**src/rtl/syn_fft_twdl_ram_ctrl_if.sv**
```systemverilog
// Host local-bus and FFT-engine fetch signals of the twiddle RAM controller.
// The RAM controller itself uses the slave view. The host/engine side (or a
// testbench standing in for both) uses the master view.
interface syn_fft_twdl_ram_ctrl_if #(
    parameter int P_TWDL_W    = 10,
    parameter int P_ADDR_W    = 7,
    parameter int P_LB_DATA_W = 32
);
    // Host local bus
    logic                     lb_wr_en_i;
    logic                     lb_rd_en_i;
    logic [P_ADDR_W-1:0]      lb_addr_i;
    logic [P_LB_DATA_W-1:0]   lb_wr_data_i;
    logic                     lb_rd_valid_o;
    logic [P_LB_DATA_W-1:0]   lb_rd_data_o;
    logic                     lb_err_o;

    // Butterfly engine fetch port
    logic                     twdl_rd_en_i;
    logic [P_ADDR_W:0]        twdl_idx_i;
    logic                     twdl_rd_valid_o;
    logic [2*P_TWDL_W-1:0]    twdl_o;

    modport slave (
        input  lb_wr_en_i, lb_rd_en_i, lb_addr_i, lb_wr_data_i,
        input  twdl_rd_en_i, twdl_idx_i,
        output lb_rd_valid_o, lb_rd_data_o, lb_err_o,
        output twdl_rd_valid_o, twdl_o
    );

    modport master (
        output lb_wr_en_i, lb_rd_en_i, lb_addr_i, lb_wr_data_i,
        output twdl_rd_en_i, twdl_idx_i,
        input  lb_rd_valid_o, lb_rd_data_o, lb_err_o,
        input  twdl_rd_valid_o, twdl_o
    );
endinterface

```
**src/rtl/syn_fft_twdl_ram_ctrl.sv**
```systemverilog
// Twiddle-factor RAM controller for fgyrus.
// CONFIG mode lets the host load and read back the table. NORMAL mode serves
// the FFT engine, which fetches {re,im} entries. For indices in the upper half
// of the range, the entry is rotated by -j. A mode FSM drains the shared
// two-stage read pipeline before the owner of the RAM changes.
module syn_fft_twdl_ram_ctrl #(
    parameter int P_TWDL_W    = 10,
    parameter int P_ADDR_W    = 7,
    parameter int P_LB_DATA_W = 32
) (
    input  logic                    clk_ir,
    input  logic                    rst_il,
    input  logic                    fgyrus_mode_i,
    output logic                    fgyrus_mode_o,
    syn_fft_twdl_ram_ctrl_if.slave  bus
);

    localparam int   DEPTH       = 2**P_ADDR_W;
    localparam int   ENT_W       = 2*P_TWDL_W;
    localparam int   RE_LSB      = 16;
    localparam logic MODE_NORMAL = 1'b0;
    localparam logic MODE_CONFIG = 1'b1;

    typedef enum logic [1:0] {
        NORMAL_S = 2'd0,
        CFG_S    = 2'd1,
        DRAIN_S  = 2'd2
    } state_t;

    // Saturating two's-complement negation: the most negative code maps to
    // the most positive one instead of wrapping onto itself.
    function automatic logic signed [P_TWDL_W-1:0] neg_sat(
        input logic signed [P_TWDL_W-1:0] v
    );
        logic signed [P_TWDL_W-1:0] min_v;
        logic signed [P_TWDL_W-1:0] max_v;
        min_v = {1'b1, {(P_TWDL_W-1){1'b0}}};
        max_v = {1'b0, {(P_TWDL_W-1){1'b1}}};
        if (v == min_v) begin
            return max_v;
        end
        return -v;
    endfunction

    // Multiply a stored {re,im} entry by -j when rot is set: (re + j*im)*(-j) = im - j*re.
    function automatic logic [ENT_W-1:0] rot_mj(
        input logic [ENT_W-1:0] ent,
        input logic             rot
    );
        logic signed [P_TWDL_W-1:0] re;
        logic signed [P_TWDL_W-1:0] im;
        re = ent[ENT_W-1:P_TWDL_W];
        im = ent[P_TWDL_W-1:0];
        if (rot) begin
            return {im, neg_sat(re)};
        end
        return {re, im};
    endfunction

    // Host readback packing: re at [RE_LSB +: W], im at [0 +: W], everything else zero.
    function automatic logic [P_LB_DATA_W-1:0] pack_lb(input logic [ENT_W-1:0] ent);
        logic [P_LB_DATA_W-1:0] w;
        w = '0;
        w[RE_LSB +: P_TWDL_W] = ent[ENT_W-1:P_TWDL_W];
        w[0 +: P_TWDL_W]      = ent[P_TWDL_W-1:0];
        return w;
    endfunction

    // Reset synchroniser: asserts asynchronously, releases on a clock edge.
    logic rst_meta_q;
    logic rst_n_q;

    // Two-flop release of the internal reset.
    always_ff @(posedge clk_ir or negedge rst_il) begin
        if (!rst_il) begin
            rst_meta_q <= 1'b0;
            rst_n_q    <= 1'b0;
        end else begin
            rst_meta_q <= 1'b1;
            rst_n_q    <= rst_meta_q;
        end
    end

    // Mode FSM state
    state_t state_q;
    logic   mode_q;
    logic   tgt_q;

    // Storage and read pipeline
    logic [ENT_W-1:0]       mem_q [DEPTH];
    logic [ENT_W-1:0]       ram_rd_p1_q;
    logic                   msb_p1_q,      msb_p1_d;
    logic                   eng_vld_p1_q,  eng_vld_p1_d;
    logic                   host_vld_p1_q, host_vld_p1_d;
    logic                   eng_vld_p2_q,  eng_vld_p2_d;
    logic                   host_vld_p2_q, host_vld_p2_d;
    logic                   lb_err_q,      lb_err_d;
    logic [ENT_W-1:0]       twdl_q,        twdl_d;
    logic [P_LB_DATA_W-1:0] lb_rd_data_q,  lb_rd_data_d;

    // Request decode
    logic                   host_cfg;
    logic                   eng_ok;
    logic                   mem_we;
    logic                   host_rd_acc;
    logic                   eng_rd_acc;
    logic                   rd_fire;
    logic [P_ADDR_W-1:0]    rd_addr;
    logic [ENT_W-1:0]       wr_entry;
    logic                   pipe_empty;
    logic                   wr_data_unused;

    // Decide which end owns the RAM this cycle and which strobes are honoured.
    always_comb begin
        host_cfg    = (state_q == CFG_S);
        eng_ok      = (state_q == NORMAL_S);
        mem_we      = host_cfg & bus.lb_wr_en_i;
        host_rd_acc = host_cfg & bus.lb_rd_en_i & ~bus.lb_wr_en_i;
        eng_rd_acc  = eng_ok & bus.twdl_rd_en_i;
        rd_fire     = host_rd_acc | eng_rd_acc;
        rd_addr     = host_cfg ? bus.lb_addr_i : bus.twdl_idx_i[P_ADDR_W-1:0];
        wr_entry    = {bus.lb_wr_data_i[RE_LSB +: P_TWDL_W], bus.lb_wr_data_i[0 +: P_TWDL_W]};
        pipe_empty  = ~(eng_vld_p1_q | eng_vld_p2_q | host_vld_p1_q | host_vld_p2_q);
        // Rejected: any strobe outside CFG_S, or a read colliding with a write.
        lb_err_d    = (bus.lb_wr_en_i | bus.lb_rd_en_i)
                    & (~host_cfg | (bus.lb_wr_en_i & bus.lb_rd_en_i));
    end

    // Only the documented re/im fields of the write word are stored.
    assign wr_data_unused = ^bus.lb_wr_data_i;

    // Next-state values of the read pipeline and of the held outputs.
    always_comb begin
        // stage 0 -> 1: accepted request, RAM address issued
        eng_vld_p1_d  = eng_rd_acc;
        host_vld_p1_d = host_rd_acc;
        msb_p1_d      = eng_rd_acc ? bus.twdl_idx_i[P_ADDR_W] : msb_p1_q;
        // stage 1 -> 2: RAM data formatted into the output registers
        eng_vld_p2_d  = eng_vld_p1_q;
        host_vld_p2_d = host_vld_p1_q;
        twdl_d        = twdl_q;
        lb_rd_data_d  = lb_rd_data_q;
        if (eng_vld_p1_q) begin
            twdl_d = rot_mj(ram_rd_p1_q, msb_p1_q);
        end
        if (host_vld_p1_q) begin
            lb_rd_data_d = pack_lb(ram_rd_p1_q);
        end
    end

    // Mode FSM: on a mode request, drain the read pipeline, then hand the RAM over.
    always_ff @(posedge clk_ir or negedge rst_n_q) begin
        if (!rst_n_q) begin
            state_q <= NORMAL_S;
            mode_q  <= MODE_NORMAL;
            tgt_q   <= MODE_NORMAL;
        end else begin
            case (state_q)
                NORMAL_S, CFG_S: begin
                    if (fgyrus_mode_i != mode_q) begin
                        tgt_q   <= fgyrus_mode_i;
                        state_q <= DRAIN_S;
                    end
                end
                DRAIN_S: begin
                    if (pipe_empty) begin
                        state_q <= (tgt_q == MODE_CONFIG) ? CFG_S : NORMAL_S;
                        mode_q  <= tgt_q;
                    end
                end
                default: begin
                    state_q <= NORMAL_S;
                    mode_q  <= MODE_NORMAL;
                end
            endcase
        end
    end

    // Twiddle storage with one write port and one registered read port (stage 1 data).
    always_ff @(posedge clk_ir) begin
        if (mem_we) begin
            mem_q[bus.lb_addr_i] <= wr_entry;
        end
        if (rd_fire) begin
            ram_rd_p1_q <= mem_q[rd_addr];
        end
        msb_p1_q <= msb_p1_d;
    end

    // Valid/error flags and the output registers, which are cleared on reset.
    always_ff @(posedge clk_ir or negedge rst_n_q) begin
        if (!rst_n_q) begin
            eng_vld_p1_q  <= 1'b0;
            host_vld_p1_q <= 1'b0;
            eng_vld_p2_q  <= 1'b0;
            host_vld_p2_q <= 1'b0;
            lb_err_q      <= 1'b0;
            twdl_q        <= '0;
            lb_rd_data_q  <= '0;
        end else begin
            eng_vld_p1_q  <= eng_vld_p1_d;
            host_vld_p1_q <= host_vld_p1_d;
            eng_vld_p2_q  <= eng_vld_p2_d;
            host_vld_p2_q <= host_vld_p2_d;
            lb_err_q      <= lb_err_d;
            twdl_q        <= twdl_d;
            lb_rd_data_q  <= lb_rd_data_d;
        end
    end

    assign fgyrus_mode_o       = mode_q;
    assign bus.lb_rd_valid_o   = host_vld_p2_q;
    assign bus.lb_rd_data_o    = lb_rd_data_q;
    assign bus.lb_err_o        = lb_err_q;
    assign bus.twdl_rd_valid_o = eng_vld_p2_q;
    assign bus.twdl_o          = twdl_q;

endmodule
```
**src/flat_wrapper.sv**
```systemverilog
// flat-port wrapper written by rule: the top's interface ports become plain ports
module syn_fft_twdl_ram_ctrl_flat 
#(
    parameter int P_TWDL_W    = 10,
    parameter int P_ADDR_W    = 7,
    parameter int P_LB_DATA_W = 32
)
  (clk_ir, rst_il, fgyrus_mode_i, fgyrus_mode_o, bus_lb_wr_en_i, bus_lb_rd_en_i, bus_lb_addr_i, bus_lb_wr_data_i, bus_twdl_rd_en_i, bus_twdl_idx_i, bus_lb_rd_valid_o, bus_lb_rd_data_o, bus_lb_err_o, bus_twdl_rd_valid_o, bus_twdl_o);
  syn_fft_twdl_ram_ctrl_if #(.P_TWDL_W(P_TWDL_W), .P_ADDR_W(P_ADDR_W), .P_LB_DATA_W(P_LB_DATA_W)) bus_i ();
  input  logic clk_ir;
  input  logic rst_il;
  input  logic fgyrus_mode_i;
  output logic fgyrus_mode_o;
  input wire logic [$bits(bus_i.lb_wr_en_i)-1:0] bus_lb_wr_en_i;
  input wire logic [$bits(bus_i.lb_rd_en_i)-1:0] bus_lb_rd_en_i;
  input wire logic [$bits(bus_i.lb_addr_i)-1:0] bus_lb_addr_i;
  input wire logic [$bits(bus_i.lb_wr_data_i)-1:0] bus_lb_wr_data_i;
  input wire logic [$bits(bus_i.twdl_rd_en_i)-1:0] bus_twdl_rd_en_i;
  input wire logic [$bits(bus_i.twdl_idx_i)-1:0] bus_twdl_idx_i;
  output wire logic [$bits(bus_i.lb_rd_valid_o)-1:0] bus_lb_rd_valid_o;
  output wire logic [$bits(bus_i.lb_rd_data_o)-1:0] bus_lb_rd_data_o;
  output wire logic [$bits(bus_i.lb_err_o)-1:0] bus_lb_err_o;
  output wire logic [$bits(bus_i.twdl_rd_valid_o)-1:0] bus_twdl_rd_valid_o;
  output wire logic [$bits(bus_i.twdl_o)-1:0] bus_twdl_o;
  assign bus_i.lb_wr_en_i = bus_lb_wr_en_i;
  assign bus_i.lb_rd_en_i = bus_lb_rd_en_i;
  assign bus_i.lb_addr_i = bus_lb_addr_i;
  assign bus_i.lb_wr_data_i = bus_lb_wr_data_i;
  assign bus_i.twdl_rd_en_i = bus_twdl_rd_en_i;
  assign bus_i.twdl_idx_i = bus_twdl_idx_i;
  assign bus_lb_rd_valid_o = bus_i.lb_rd_valid_o;
  assign bus_lb_rd_data_o = bus_i.lb_rd_data_o;
  assign bus_lb_err_o = bus_i.lb_err_o;
  assign bus_twdl_rd_valid_o = bus_i.twdl_rd_valid_o;
  assign bus_twdl_o = bus_i.twdl_o;
  syn_fft_twdl_ram_ctrl #(.P_TWDL_W(P_TWDL_W), .P_ADDR_W(P_ADDR_W), .P_LB_DATA_W(P_LB_DATA_W)) u_core (.clk_ir(clk_ir), .rst_il(rst_il), .fgyrus_mode_i(fgyrus_mode_i), .fgyrus_mode_o(fgyrus_mode_o), .bus(bus_i));
endmodule
```
**config.mk**
```make
export PLATFORM = ihp-sg13g2
export DESIGN_NAME = syn_fft_twdl_ram_ctrl_flat
export DESIGN_NICKNAME = d
export VERILOG_FILES = /design/src/rtl/syn_fft_twdl_ram_ctrl_if.sv /design/src/rtl/syn_fft_twdl_ram_ctrl.sv /design/src/flat_wrapper.sv
export SDC_FILE = /design/constraint.sdc
export NUM_CORES = 2
export LEC_CHECK = 0
export ABC_AREA = 1
export BUFFER_PORTS_ARGS = -buffer_cell sg13g2_buf_2
export CAP_MARGIN = 15
export CORE_ASPECT_RATIO = 0.6
export CORE_MARGIN = 35
export CORE_UTILIZATION = 35
export DETAILED_ROUTE_END_ITERATION = 16
export GPL_TIMING_DRIVEN = 0
export HOLD_SLACK_MARGIN = 0.12
export PLACE_DENSITY = 0.63
export SLEW_MARGIN = 0
export SYNTH_ARGS = -nofsm -noshare
export SYNTH_HDL_FRONTEND = slang
export SYNTH_SLANG_ARGS = --single-unit
```
**constraint.sdc**
```tcl
create_clock -name clk_ir -period 1.7 [get_ports clk_ir]
set_clock_uncertainty 0.1 [all_clocks]
set_input_delay 0.17 -clock clk_ir [delete_from_list [all_inputs] [get_ports clk_ir]]
set_output_delay 0.17 -clock clk_ir [all_outputs]
set_load 0.1 [all_outputs]
```
==> results_dict.tcl <==
set metrics [dict create \
    synth.avg_cell_area_um2 16.08 \
    cp.arrival_ps 4530 \
    grt_pass1_wl_mm 1841 \
    dpl.hpwl_mm 1265 \
    period_needed_ps 4271 \
    required_ps 1960 \
    worstReg2RegEnd "u_core.ram_rd_p1_q[18]" \
    drt-pass1-iter-count 10 \
    holdWs_ps 185.1 \
    wl_mm 1547 \
    hold_class "flop to flop" \
    tap_cells 0 \
    critical-path-slowest-cell "buf_1" \
    path_clk_slew_ps 30 \
    floorplan.die_area_um2 819400 \
    path_class "flop to flop" \
    rsz0062_at_grt "yes" \
    start_util 0.3536 \
    cts_made_buffers 402 \
    routed_via_density 7.644 \
    nets 20000 \
    ant_nets 0 \
    status "finished with violations" \
    cts-root-buf "buf_16" \
    switching_share 0.3180 \
    setup_viol 2568 \
    final_cell_area_um2 311000 \
    post_drt_wl_per_cell_um 76.53 \
    cts_tree "done" \
    drive_gt1_frac 0.1308 \
    synth_seq_area_share 0.5308 \
    drv_fanout 49 \
    vias 154500 \
    ys_seq_elements 2632 \
    r2r_slack_ps -2570 \
    path_max_fanout 8 \
    io_pins 109 \
    critical_path.most_common_cell "nand3_1" \
    timing.rr.start "u_core.state_q[1]" \
    hold_path_end "u_core.mem_q[75][9]" \
    p_switching_mw 65.84 \
    htree_num_levels 6 \
    finalMaxSlewViolations 0 \
    netlist_area_um2 242900 \
    maxClockFrequency_ghz 0.2341 \
    place_congestion 0.8231 \
    grt_overflow 0 \
    track_usage 0.2296 \
    mostFrequentLayoutCells "3629 x nand2_1, 2710 x o21ai_1, 2631 x dfrbpq_1" \
    yosysWarnings 1 \
    drt_iter0_markers 26080 \
    cts.sinks 2632 \
    die_y_um 715.3 \
    hold_path_depth 2 \
    cp-start-kind "flop" \
    synthCells 15100 \
    crit_path_max_incr_delay_ps 630 \
    ir_drop_mv 43.46 \
    drc 0 \
    finalCritPeriodShare 2.512 \
    synth_cell_types 33 \
    p_clk_frac 0.296 \
    worst_pin_slew_ps 1274 \
    power.total_mw 207.1 \
    area_growth_pct 28.03 \
    crit_chain "buf_8, inv_8, nand2_2, buf_2, nand2_2, buf_8, nand2_2, buf_8, buf_16, buf_16, buf_8, buf_8, buf_1, nand2b_1, nand3_1, nand3_1, nand3_1, nand3_1, nand3_1, nand3_1, nand3_1, nand2_1" \
    p_int_mw 141.2 \
    seqPwrFrac 0.427 \
    antenna_found_initial 67 \
    hold_start "u_core.mem_q[75][9]" \
    p_leak_nw 25580 \
    die_w_mm 1.146 \
    fp-row-count 169 \
    hold_violations 0 \
    core_um2 686900 \
    end_kind "flop" \
    slew_headroom 0.4918 \
    combPwrFrac 0.278 \
    layout_commonest_cell "nand2_1" \
    cts_buffer_depth 4 \
    drv_cap 0 \
    setup_ws_ps -2571 \
    worstSkewPairLatency_ps 510 \
    reg2reg_depth 22 \
    dpl-instance-area_um2 273900 \
    p_per_area_nw_per_um2 665.8 \
    violations "fanout limit, setup timing" \
    pre_cts_ws_ps -4733 \
    grt_pass1_vias 132600 \
    grt_max_degree 9 \
    io_buffers 79 \
]
## worst max-delay path: cells and delay by family (launching register included)
family,cells,cell delay [ps]
flip-flops,1,180
buffers and inverters,10,1350
AND/OR/NAND/NOR,12,2410
## metal layers
metal	vias to the layer above	share of wire	GRT usage	wire, um
Metal3	17930	0.42	0.3752	653400
Metal4	7584	0.15	0.07719	224400
Metal1	59800	-	-	-
Metal2	69240	0.25	0.3077	380500
Metal5	-	0.19	0.1438	289100
## cell usage after synthesis
cell      instances  area (um2)
dfrbpq_1       2632      128900
nor2_2            5       54.43
buf_1           475        3447
a22oi_1          11       119.3
xor2_1            1       14.52
inv_2             4       29.03
nor3_2            1       16.33
a21o_1            1       12.70
and2_1           10       90.72
buf_2           453        4110
nor2_1           70       508.0
nor2b_1           8       72.58
nand2_2           7       76.20
nor4_1            2       21.77
buf_4           442        6416
inv_1           174       947.1
tielo             1       7.258
mux2_1           17       308.4
nor3_1           13       117.9
o21ai_1        2710       24590
xnor2_1           1       14.52
nand3_1        2371       21510
buf_16           45        2041
inv_8             1       18.14
buf_8           258        6085
tiehi             1       7.258
a21oi_2           1       14.52
nand3b_1        322        4090
a21oi_1         283        2567
nand2b_1       1070        9707
nand2_1        3707       26900
inv_4             4       43.55
nand4_1           1       10.89
## what timing repair did
item                                    4_1_cts  5_1_grt
endpoints found under the setup margin     2580     2573
endpoints found under the hold margin       115        0
pin swaps                                   161      220
hold buffers                                 38        0
gates resized for setup                     905      932
setup buffers                               134      171
## through the flow
stage | setup TNS, ps | util | cells
finish | -1349330 | 0.4528 | 20220
global route | -1345560 | 0.4516 | 20060
CTS | -1269290 | 0.4404 | 19850
detailed placement | -2178670 | 0.3988 | 19230
global placement | -1600420 | 0.3821 | 17770
floorplan | 0 | - | 17690
## cell type report
type / count / area [um2]
antenna: 220 / 1198
tie: 2594 / 18830
sequential: 2632 / 128900
multi-input combinational: 10610 / 91160
inverter: 183 / 1098
clock buffer: 457 / 20730
fill: 40460 / 375900
buffer: 1666 / 24860
timing repair buffer: 1855 / 24190
## how the worst max path moves through the flow
stage | start | endpoint | depth (start not counted)
after floorplan | u_core.state_q[1] | u_core.ram_rd_p1_q[0] | 20
after global routing | u_core.state_q[1] | u_core.ram_rd_p1_q[8] | 23
final | u_core.state_q[1] | u_core.ram_rd_p1_q[18] | 22
after CTS | u_core.state_q[1] | u_core.ram_rd_p1_q[18] | 23
after global placement | u_core.state_q[1] | u_core.ram_rd_p1_q[18] | 20
after detailed placement | u_core.state_q[1] | u_core.ram_rd_p1_q[18] | 23
## power by group through the flow
stage               combinational [mW]  clock [mW]  sequential (mW)
global placement                  41.0           0             88.9
CTS                               49.5        59.3             88.2
finish                            57.5        61.3             88.3
detailed placement                46.9           0             88.9
floorplan                         16.4           0             90.1
global route                      51.6        61.6             88.4
## state kept, by name, indices dropped and copies added, names as in the netlist, 2 cells and up
signal,count
u_core.mem_q,2560
u_core.bus.lb_rd_data_o,20
u_core.bus.twdl_o,20
u_core.ram_rd_p1_q,20
u_core.state_q,2
## kinds of logic (layout without fill, tap and decap cells)
logic type / count (synthesis) / after routing / synth area share
DFF: 2632 / 2632 / 0.5308
and+or+nand+nor: 7587 / 7587 / 0.2601
AOI/OAI and AO/OA: 3006 / 3006 / 0.1124
muxes: 17 / 17 / 0.001270
buffers and inverters: 1856 / 4161 / 0.09525
other: 2 / 2814 / 0.00005976
xor gates and xnor gates: 2 / 2 / 0.0001195
No activity file was read; power rests on OpenSTA's default activity.
